$ cat config.mk
export PLATFORM = ihp-sg13g2
export DESIGN_NAME = mul32_seq
export DESIGN_NICKNAME = d
export VERILOG_FILES = /design/src/rtl/mul_seq_pkg.sv /design/src/rtl/MUL_32bit.sv /design/src/rtl/mul32_seq.sv
export SDC_FILE = /design/constraint.sdc
export NUM_CORES = 1
export LEC_CHECK = 0
export BUFFER_PORTS_ARGS = -buffer_cell sg13g2_buf_2
export CAP_MARGIN = 20
export CORE_ASPECT_RATIO = 1.5
export CORE_MARGIN = 22
export CORE_UTILIZATION = 50
export CTS_CLUSTER_DIAMETER = 100
export DETAILED_ROUTE_END_ITERATION = 16
export GPL_TIMING_DRIVEN = 0
export HOLD_SLACK_MARGIN = 0.12
export PLACE_DENSITY = 0.73
export SLEW_MARGIN = 20
export SYNTH_ARGS = -nofsm -noshare
export SYNTH_HDL_FRONTEND = slang
export SYNTH_SLANG_ARGS = --single-unit
$ cat constraint.sdc
create_clock -name clk -period 6.45 [get_ports clk]
set_input_delay 0 -clock clk [delete_from_list [all_inputs] [get_ports clk]]
set_output_delay 0 -clock clk [all_outputs]
set_load 0.02 [all_outputs]
$ cat src/rtl/mul_seq_pkg.sv
// mul_seq_pkg: shared widths and state encoding for the sequential
// 32x32 multiplier controller (mul32_seq) and its 32x8 product stage.
package mul_seq_pkg;

  localparam int OPW   = 32;  // operand width
  localparam int BYTEW = 8;   // multiplier slice consumed per cycle
  localparam int PPW   = 40;  // partial product width (OPW + BYTEW)
  localparam int RESW  = 64;  // full product width
  localparam int STEPS = 4;   // slices per job (OPW / BYTEW)
  localparam int CNTW  = 2;   // slice counter width

  typedef enum logic [1:0] {
    IDLE = 2'd0,
    RUN  = 2'd1,
    DONE = 2'd2
  } state_e;

endpackage

$ cat src/rtl/MUL_32bit.sv
// MUL_32bit: combinational 32x8 unsigned multiplier used as the
// partial-product stage.
//   a_i [31:0]  multiplicand
//   b_i [7:0]   multiplier byte
//   p_o [39:0]  a_i * b_i, exact
module MUL_32bit
  import mul_seq_pkg::*;
(
  input  logic [OPW-1:0]   a_i,
  input  logic [BYTEW-1:0] b_i,
  output logic [PPW-1:0]   p_o
);

  // Both operands zero-extended to the product width so no bits are lost.
  assign p_o = {{BYTEW{1'b0}}, a_i} * {{OPW{1'b0}}, b_i};

endmodule

$ cat src/rtl/mul32_seq.sv
// mul32_seq: multi-cycle 32x32 unsigned multiplier. One byte of B is
// multiplied per cycle through MUL_32bit and shift-accumulated into a
// 64-bit sum; the finished product is published with a one-cycle done.
//   clk      rising-edge clock
//   nrst     asynchronous active-low reset
//   start    job request, accepted in IDLE or DONE
//   A, B     unsigned operands, latched on accept
//   busy     high while the job is running
//   done     one-cycle pulse, Product newly updated
//   Product  last completed result, held until the next completion
module mul32_seq
  import mul_seq_pkg::*;
(
  input  logic            clk,
  input  logic            nrst,
  input  logic            start,
  input  logic [OPW-1:0]  A,
  input  logic [OPW-1:0]  B,
  output logic            busy,
  output logic            done,
  output logic [RESW-1:0] Product
);

  state_e            state_q;
  logic [CNTW-1:0]   cnt_q;
  logic [OPW-1:0]    opa_q, opb_q;
  logic [RESW-1:0]   acc_q, acc_d;
  logic [RESW-1:0]   prod_q;
  logic              busy_q, done_q;

  logic [BYTEW-1:0]  b_byte;
  logic [PPW-1:0]    pp;
  logic [RESW-1:0]   pp_sh;

  // Select the multiplier byte for this step.
  always_comb begin
    b_byte = opb_q[BYTEW-1:0];
    case (cnt_q)
      2'd0: b_byte = opb_q[ 7: 0];
      2'd1: b_byte = opb_q[15: 8];
      2'd2: b_byte = opb_q[23:16];
      2'd3: b_byte = opb_q[31:24];
      default: b_byte = opb_q[7:0];
    endcase
  end

  MUL_32bit u_pp (
    .a_i (opa_q),
    .b_i (b_byte),
    .p_o (pp)
  );

  // Partial product weighted by 2^(8*cnt); the sum never exceeds 64 bits.
  assign pp_sh = {{(RESW-PPW){1'b0}}, pp} << {cnt_q, 3'b000};
  assign acc_d = acc_q + pp_sh;

  always_ff @(posedge clk or negedge nrst) begin
    if (!nrst) begin
      state_q <= IDLE;
      cnt_q   <= '0;
      opa_q   <= '0;
      opb_q   <= '0;
      acc_q   <= '0;
      prod_q  <= '0;
      busy_q  <= 1'b0;
      done_q  <= 1'b0;
    end else begin
      case (state_q)
        // DONE accepts a new job exactly like IDLE, giving back-to-back jobs.
        IDLE, DONE: begin
          done_q <= 1'b0;
          if (start) begin
            opa_q   <= A;
            opb_q   <= B;
            acc_q   <= '0;
            cnt_q   <= '0;
            busy_q  <= 1'b1;
            state_q <= RUN;
          end else begin
            state_q <= IDLE;
          end
        end
        RUN: begin
          acc_q <= acc_d;
          cnt_q <= cnt_q + CNTW'(1);
          if (cnt_q == CNTW'(STEPS-1)) begin
            prod_q  <= acc_d;
            done_q  <= 1'b1;
            busy_q  <= 1'b0;
            state_q <= DONE;
          end
        end
        default: begin
          busy_q  <= 1'b0;
          done_q  <= 1'b0;
          state_q <= IDLE;
        end
      endcase
    end
  end

  assign busy    = busy_q;
  assign done    = done_q;
  assign Product = prod_q;

endmodule

==> results of run 1 <==
==> flip-flops by register name, summed over array words and instances, names as in the netlist <==
register and cells:
done 1, state_q 1, opa_q 32, acc_q 64, opb_q 32, busy 1, cnt_q 2, Product 64
==> worst max-delay path: cells and delay by family (launching register included) <==
family,cells,cell delay [ps]
AO/OA/AOI/OAI,27,3270
XOR/XNOR,8,1390
buffers and inverters,16,1670
flip-flops,1,200
multiplexers,2,420
AND/OR/NAND/NOR,10,1270
==> cell usage in the layout (no fill, tap or decap), types with 26 or more instances in the layout <==
| master | netlist | routed |
|---|---|---|
| nor2b_1 | 59 | 58 |
| nand3_1 | 97 | 97 |
| dfrbpq_1 | 197 | 196 |
| and3_1 | 26 | 26 |
| buf_16 | 5 | 58 |
| o21ai_1 | 408 | 408 |
| buf_1 | 352 | 670 |
| dlygate4sd3_1 | 0 | 64 |
| xor2_1 | 162 | 162 |
| buf_4 | 60 | 80 |
| a21oi_1 | 237 | 226 |
| buf_2 | 97 | 271 |
| buf_8 | 21 | 27 |
| or2_1 | 74 | 74 |
| and2_1 | 133 | 133 |
| nor2_1 | 246 | 243 |
| nand2_1 | 537 | 521 |
| xnor2_1 | 383 | 383 |
| a221oi_1 | 70 | 70 |
| or3_1 | 28 | 28 |
| nor3_1 | 71 | 63 |
| a22oi_1 | 240 | 240 |
| a21o_1 | 173 | 173 |
| nand2b_1 | 42 | 42 |
| inv_1 | 116 | 120 |
| mux2_1 | 107 | 106 |
==> kinds of logic after synthesis <==
logic type,synth area share
xor+xnor,0.1600
buf+inv,0.1153
compound gates,0.2389
simple gates,0.2402
mux,0.05049
flops,0.1952
==> repair_timing <==
item                                    4_1_cts  5_1_grt
endpoints found under the setup margin       77       54
endpoints found under the hold margin        64        0
gates cloned                                  0        0
pin swaps                                    75      126
hold buffers                                 64        0
setup buffers                               131      117
gates resized for setup                      71       61
==> worst paths after layout <==
| path | start | end | slack (ps) |
|---|---|---|---|
| worst min register to register | Product[23]$_DFFE_PN0P_ | Product[23]$_DFFE_PN0P_ | 280 |
| worst min-delay path | A[14] | opa_q[14]$_DFFE_PN0P_ | 240 |
| max in group asynchronous | nrst | Product[20]$_DFFE_PN0P_ | 5230 |
| min in group asynchronous | nrst | opa_q[14]$_DFFE_PN0P_ | 390 |
| worst max-delay path | cnt_q[1]$_DFFE_PN0P_ | Product[62]$_DFFE_PN0P_ | -1930 |
| worst max register to register | cnt_q[1]$_DFFE_PN0P_ | Product[62]$_DFFE_PN0P_ | -1930 |
==> through the flow <==
stage	cell area, um^2	setup TNS [ps]	instances	util	hold slack [ps]
6_report	57480	-37590	4708	0.5874	240.5
3_3_place_gp	50680	-31530	4200	0.5179	162.0
4_1_cts	56440	-34120	4613	0.5767	175.0
3_5_place_dp	51870	-110040	4364	0.5301	166.2
2_1_floorplan	49490	-1944	4068	-	95.57
5_1_grt	57480	-58790	4708	0.5874	181.8
==> area by class of cell <==
type                            instances  area [um^2]  share of cell area
Buffer                                531         5055             0.08794
Clock buffer                           49         2223             0.03867
Clock inverter                          5        27.22           0.0004735
Inverter                              120        662.3             0.01152
Multi-Input combinational cell       3215        34330              0.5972
Sequential cell                       197         9653              0.1679
Timing Repair Buffer                  591         5532             0.09624
==> per-layer routing <==
layer | global-route usage | vias up
Metal1 | - | 15190
Metal2 | 0.3435 | 14220
Metal3 | 0.1752 | 1711
Metal4 | 0.03507 | 34
Metal5 | 0 | -
==> reports/results.tsv, run 1 <==
metric	value	unit
total track usage	0.1332	
crit path kind	flip-flop to flip-flop	
final count of pins violating max slew	0	
max-fanout violation count	1	
initial core utilization	0.5054	
vias in the first global route	28090	
Setup WS pre-CTS	-3270	ps
Final period util	1.299	
CTS tree	built	
Worst setup SP type	flip-flop	
Clock Pin Slew Worst Setup and Hold Paths	30	ps
CP required	6620	ps
chip width	300.8	um
Slowest-stage cell, CP	or4_1	
Max Clk Rate	119.3	MHz
clk buf depth	3	
leading area contributor after synthesis	dfrbpq_1	
Worst Reg-to-Reg Cells	63	
DR iter-0 viols	2570	
global placer's final weighted congestion	0.5353	
RSZ-0062 raised after global routing	yes	
Metal2 WL	65290	um
Final #Nets	4772	
CTS Buf Count	49	
Via density	6.617	
most used cell, CP	o21ai_1	
final WL	135200	um
Worst EP arrival	8550	ps
critical-path maximum fanout	8	
count leader, synth	nand2_1	
Synth Net Count	4135	
Synth Flop Type	dfrbpq_1	
Core Area	97860	um^2
Setup-failing EPs final	39	
global-route wire length before repair	197700	um
initial antenna violation count	0	
vias post-DR	31150	
Hold Vio Cnt, Final	0	
Cell variety after synth	41	
# rows	101	
Mapped Cells	4068	
Routed WL per cell	28.72	um
Metal3 WL	49970	um
# diodes	0	
critical path capture point type	flip-flop	
commonest cells in the netlist	nand2_1, o21ai_1, xnor2_1	
post-route ant nets	0	
Synth Register Bits	197	
area grow syn2layout	16.22	%
Avg Cell Area, Syn	12.16	um^2
hold crit path type	input port to flip-flop	
layout cell share with drive strength beyond 1	0.1092	
status	finished with violations	
Area contributors post-synth	dfrbpq_1, xnor2_1, nand2_1, o21ai_1, a22oi_1	
Worst-Margin Slew	504.4	ps
die height	429.2	um
Max stage delay on crit path	240	ps
register area share after synthesis	0.1952	
Hold Crit Depth	3	
Port Buffers	132	
CTS sink cnt	197	
post-layout minimum cycle time	8380	ps
GR Overflow Total	0	
Yosys warnings	1	
CTS H-tree depth	5	
synthesized area	49460	um^2
DRT Pass-1 Iters	6	
largest net degree at the start of global routing	17	
Ports	133	
clock root cell	buf_16	
setup ws final	-1930	ps
clock latency on the worst-skew pair	310	ps
number of remaining DRC errors	0	
fill count	5561	
Metal4 wire length	19860	um
violations in the final reports	max-fanout violations, negative setup slack	
die area	129100	um^2
Tapcells	0	
clk_skew	11.83	ps
HPWL after DPL	107400	um
Slew headroom	0.7988	
MaxCap Viol Count	0	
share of the synthesized area in the top cell type	0.1952	
Max Used Layer	Metal5	
Power of run 1 is left out: the tool's default activity adds up to more than one toggle a clock period on the data nets, which glitch-free logic cannot reach.
==> run 2, diff against run 1 <==
- CORE_MARGIN: 22 -> default
- PLACE_DENSITY: 0.73 -> 0.71
- clock period: 6.45 -> 8.9 ns (I/O delays scaled with it)
==> run 2 against run 1 <==
  * The flow finishes with violations (max-fanout violations)
  * Utilization shrank 1.0 points
  * Sequential share of layout area grew 0.30 points
  * Highest routed layer unchanged
  * Cell count fell by 2.3%
  * First-iteration DRC count decreased by 1.6%
  * Hold slack worse by 7.1 ps
  * Die area fell by 5.0%
  * Register-to-register slack better by 2400 ps
  * Count of clock-buffer cells in the layout did not move
  * Maximum frequency fell by 1.0%
==> reports/results.tsv, run 2 (same netlist as run 1, synthesis figures left out) <==
metric	value	unit	change
initial core utilization	0.5054		unchanged
largest net degree at the start of global routing	17		unchanged
clk buf depth	3		unchanged
most used cell, CP	o21ai_1		
max-fanout violation count	1		unchanged
# rows	101		unchanged
Worst-Margin Slew	460.4	ps	-44.06 ps
die height	420.2	um	-2.1%
chip width	291.8	um	-3.0%
fill count	5647		+1.5%
final WL	133000	um	-1.6%
Ports	133		unchanged
Slowest-stage cell, CP	mux4_1		
Via density	6.651		+0.51%
clock root cell	buf_16		
Clock Pin Slew Worst Setup and Hold Paths	30	ps	about the same
layout cell share with drive strength beyond 1	0.1000		-0.009176
status	finished with violations		
Metal3 WL	49320	um	-1.3%
Slew headroom	0.8164		+0.01757
clk_skew	24.65	ps	+12.82 ps
total track usage	0.1367		+0.003459
number of remaining DRC errors	0		unchanged
vias in the first global route	27590		-1.8%
Max stage delay on crit path	340	ps	+100 ps
post-route ant nets	0		unchanged
Metal2 WL	64640	um	-0.99%
Cell Count, Final, Fillers Out	4600		-2.3%
vias post-DR	30590		-1.8%
Setup-failing EPs final	0		-100%
critical path capture point type	flip-flop		
initial antenna violation count	0		unchanged
Hold Vio Cnt, Final	0		unchanged
clock latency on the worst-skew pair	320	ps	about the same
DRT Pass-1 Iters	5		-1
DP Cell Count	4363		-0.023%
Max Clk Rate	118.1	MHz	-1.0%
CTS sink cnt	197		unchanged
MaxCap Viol Count	0		unchanged
GR Overflow Total	0		unchanged
final count of pins violating max slew	0		unchanged
critical-path maximum fanout	8		unchanged
DR iter-0 viols	2530		-1.6%
CTS H-tree depth	5		unchanged
Final #Nets	4664		-2.3%
area grow syn2layout	14.19	%	
CP required	9080	ps	+2460 ps
Worst EP arrival	8640	ps	+90 ps
commonest non-fill, non-tap cell in the layout	buf_1		
Worst setup SP type	flip-flop		
crit path kind	flip-flop to flip-flop		
HPWL after DPL	108500	um	+1.0%
global-route wire length before repair	193400	um	-2.2%
Routed WL per cell	28.92	um	+0.70%
violations in the final reports	max-fanout violations		
die area	122600	um^2	-5.0%
Final period util	0.9514		-0.3479
Core Area	97860	um^2	unchanged
commonest non-fill, non-tap cells in the layout	buf_1, nand2_1, o21ai_1		
post-layout minimum cycle time	8467	ps	+86.92 ps
Tapcells	0		unchanged
# diodes	0		unchanged
hold crit path type	input port to flip-flop		
CTS Buf Count	49		unchanged
Port Buffers	132		unchanged
Metal4 wire length	18950	um	-4.6%
global placer's final weighted congestion	0.5515		+3.0%
CTS tree	built		
run 2: area by class of cell:
type                       instances  area (um^2)  area share
sequential                       197         9653      0.1709
inverter                         120        660.4     0.01169
multi-input combinational       3215        34200      0.6056
clock inverter                     5        27.22   0.0004819
clock buffer                      49         2223     0.03935
timing repair buffer             480         4659     0.08250
buffer                           534         5053     0.08947
run 2: final timing paths:
check,startpoint,endpoint,slack [ps],depth (start not counted)
max,cnt_q[1]$_DFFE_PN0P_,Product[62]$_DFFE_PN0P_,430,61
min,A[14],opa_q[14]$_DFFE_PN0P_,230,3
max reg2reg,cnt_q[1]$_DFFE_PN0P_,Product[62]$_DFFE_PN0P_,430,61
min reg2reg,Product[32]$_DFFE_PN0P_,Product[32]$_DFFE_PN0P_,280,2
max in group asynchronous,nrst,opb_q[2]$_DFFE_PN0P_,7280,7
min in group asynchronous,nrst,opa_q[25]$_DFFE_PN0P_,530,3
run 2: repair_timing:
item                                   4_1_cts  5_1_grt
gates resized for setup                     14       64
setup endpoints to repair                   23       14
setup buffers                               11       97
endpoints found under the hold margin       64       17
hold buffers                                64       13
pin swaps                                    7       81
run 2: critical path, delay by kind of cell, from the launching register on:
| family | cells | cell delay, ps |
|---|---|---|
| and+or+nand+nor | 9 | 1120 |
| xor gates and xnor gates | 9 | 1540 |
| AOI/OAI and AO/OA | 26 | 3180 |
| buffers and inverters | 14 | 1540 |
| muxes | 3 | 740 |
| DFF | 1 | 210 |
run 2: metrics by stage:
stage / instance area (um^2) / TNS (ps) / worst slack (ps) / hold slack (ps) / util
floorplan: 49460 / 0 / 1890 / 95.57 / -
global placement: 50660 / 0 / 609.5 / 171.0 / 0.5177
detailed placement: 51840 / -12340 / -1047 / 170.2 / 0.5298
CTS: 55260 / 0 / 0.2105 / 145.5 / 0.5647
global route: 56480 / -133.4 / -46.51 / 123.6 / 0.5771
finish: 56480 / 0 / 432.8 / 233.4 / 0.5771
run 2: metal layers:
metal / global-route usage / share of wire
Metal4: 0.03455 / 0.14
Metal3: 0.1821 / 0.37
Metal5: 0 / 0.00099
Metal2: 0.3497 / 0.49
Power of run 2 is left out for the same reason.
==> run 3, diff against run 2 <==
- CELL_PAD_IN_SITES_DETAIL_PLACEMENT: default -> 1
- CELL_PAD_IN_SITES_GLOBAL_PLACEMENT: default -> 2
- CORE_UTILIZATION: 50 -> 40
- PLACE_DENSITY: 0.71 -> 0.87
==> run 3 against run 2 <==
  * The run still ends with max-fanout violations unresolved
  * Die area up 22%
  * Register-to-register slack worse by 210 ps
  * Count of clock-buffer cells in the layout unchanged
  * Highest routed layer unchanged
  * Maximum frequency down 2.5%
  * Global-route usage down 0.70 points
  * Cell area up 2.8%
  * Utilization down 10 points
  * Cell count up 3.6%
  * Sequential share of layout area down 0.47 points
  * Critical endpoint is now Product[27]$_DFFE_PN0P_
  * Hold slack better by 7.8 ps
==> reports/results.tsv, run 3 (same netlist as run 1, synthesis figures left out) <==
metric	value	unit	change
Final period util	0.9753		+0.02391
clk buf depth	3		unchanged
commonest non-fill, non-tap cell in the layout	buf_1		
largest net degree at the start of global routing	17		unchanged
RSZ-0062 raised after global routing	yes		
Metal4 wire length	16020	um	-15%
Final #Nets	4828		+3.5%
Port Buffers	132		unchanged
CP required	9100	ps	+20 ps
commonest non-fill, non-tap cells in the layout	buf_1, nand2_1, o21ai_1		
hold crit path type	input port to flip-flop		
# diodes	0		unchanged
final WL	156100	um	+17%
GR Layer Usage Metal2	0.3420		-0.007737
Tapcells	0		unchanged
chip width	322.1	um	+10%
vias post-DR	31250		+2.1%
vias in the first global route	29360		+6.4%
total track usage	0.1297		-0.007016
CTS tree	built		
global routing usage on Metal4	0.02269		-0.01186
final count of pins violating max slew	0		unchanged
initial antenna violation count	1		+1
Ports	133		unchanged
HPWL after DPL	125800	um	+16%
clock latency on the worst-skew pair	320	ps	about the same
post-layout minimum cycle time	8680	ps	+212.8 ps
Metal2 WL	83270	um	+29%
violations in the final reports	max-fanout violations		
GR Overflow Total	0		unchanged
Cell Count, Final, Fillers Out	4764		+3.6%
global-route wire length before repair	220200	um	+14%
Slew headroom	0.7693		-0.04705
Routed WL per cell	32.77	um	+13%
CP delay by family, top	buffers and inverters		
Hold Vio Cnt, Final	0		unchanged
Metal3 WL	56780	um	+15%
most used cell, CP	buf_1		
DP Cell Count	4364		+0.023%
Worst-Margin Slew	578.3	ps	+118.0 ps
number of remaining DRC errors	0		unchanged
Setup-failing EPs final	0		unchanged
post-route ant nets	0		unchanged
CTS sink cnt	197		unchanged
critical-path maximum fanout	8		unchanged
critical path capture point type	flip-flop		
CTS Buf Count	49		unchanged
GR peak layer	Metal2		
die area	150000	um^2	+22%
die height	465.7	um	+11%
clock root cell	buf_16		
# rows	113		+12%
Slowest-stage cell, CP	xor2_1		
Worst EP arrival	8880	ps	+240 ps
Worst setup SP type	flip-flop		
Core Area	122400	um^2	+25%
status	finished with violations		
Clock Pin Slew Worst Setup and Hold Paths	30	ps	about the same
setup TNS	0	ps	unchanged
layout cell share with drive strength beyond 1	0.1148		+0.01482
CTS H-tree depth	5		unchanged
crit path kind	flip-flop to flip-flop		
CP bufs+invs	53		+39
DRT Pass-1 Iters	5		unchanged
area grow syn2layout	17.42	%	
MaxCap Viol Count	0		unchanged
Max Clk Rate	115.2	MHz	-2.5%
DR iter-0 viols	2481		-1.9%
global placer's final weighted congestion	0.5082		-7.9%
GR Layer Usage Metal3	0.1719		-0.01017
clk_skew	19.36	ps	-5.296 ps
Via density	6.560		-1.4%
max-fanout violation count	1		unchanged
Max stage delay on crit path	270	ps	-70 ps
initial core utilization	0.4041		-0.1013
## run 3: cell count changes in the layout (fill, tap and decap cells not counted), sizes merged
cell,previous run,this run
buf,985,1162
dlygate4sd3,77,64
## run 3: what timing repair did
| item | 4_1_cts | 5_1_grt |
|---|---|---|
| endpoints found under the hold margin | 64 | 0 |
| hold buffers | 64 | 0 |
| setup buffers | 68 | 230 |
| gates resized for setup | 48 | 120 |
| pin swaps | 40 | 161 |
| setup endpoints to repair | 24 | 14 |
## run 3: worst min-delay path, stage by stage
cell	delay (ps)
dlygate4sd3_1	360
buf_2	70
nand2_1	40
o21ai_1	40
## run 3: layer usage
| layer | share of wire | up-vias |
|---|---|---|
| Metal1 | - | 15330 |
| Metal2 | 0.53 | 14670 |
| Metal3 | 0.36 | 1236 |
| Metal4 | 0.10 | 14 |
| Metal5 | 0.00035 | - |
## run 3: final timing paths
check	start	end	slack, ps	cells after the start
max	cnt_q[1]$_DFFE_PN0P_	Product[27]$_DFFE_PN0P_	220	82
max in group asynchronous	nrst	Product[33]$_DFFE_PN0P_	7290	7
min in group asynchronous	nrst	acc_q[62]$_DFFE_PN0P_	450	3
min	A[30]	opa_q[30]$_DFFE_PN0P_	240	4
min reg2reg	Product[42]$_DFFE_PN0P_	Product[42]$_DFFE_PN0P_	280	2
max reg2reg	cnt_q[1]$_DFFE_PN0P_	Product[27]$_DFFE_PN0P_	220	82
## run 3: layout make-up
type / instances / area [um^2]
fillers: 9203 / 64320
multi-input cells: 3215 / 34330
flip-flops and latches: 197 / 9653
repair buffers: 655 / 6173
plain buffers: 523 / 5015
clock buffers: 49 / 2223
inverters: 120 / 660.4
clock inverters: 5 / 27.22
## run 3: per-stage QoR
stage	util	hold WS [ps]	setup WS, ps	instance area [um^2]
floorplan	-	95.57	1890	49460
global placement	0.4139	173.2	182.7	50660
detailed placement	0.4236	176.2	-1409	51850
CTS	0.4561	160.7	3.024	55820
global route	0.4745	173.5	-322.3	58080
finish	0.4745	241.2	219.9	58080
Power of run 3 is left out for the same reason.
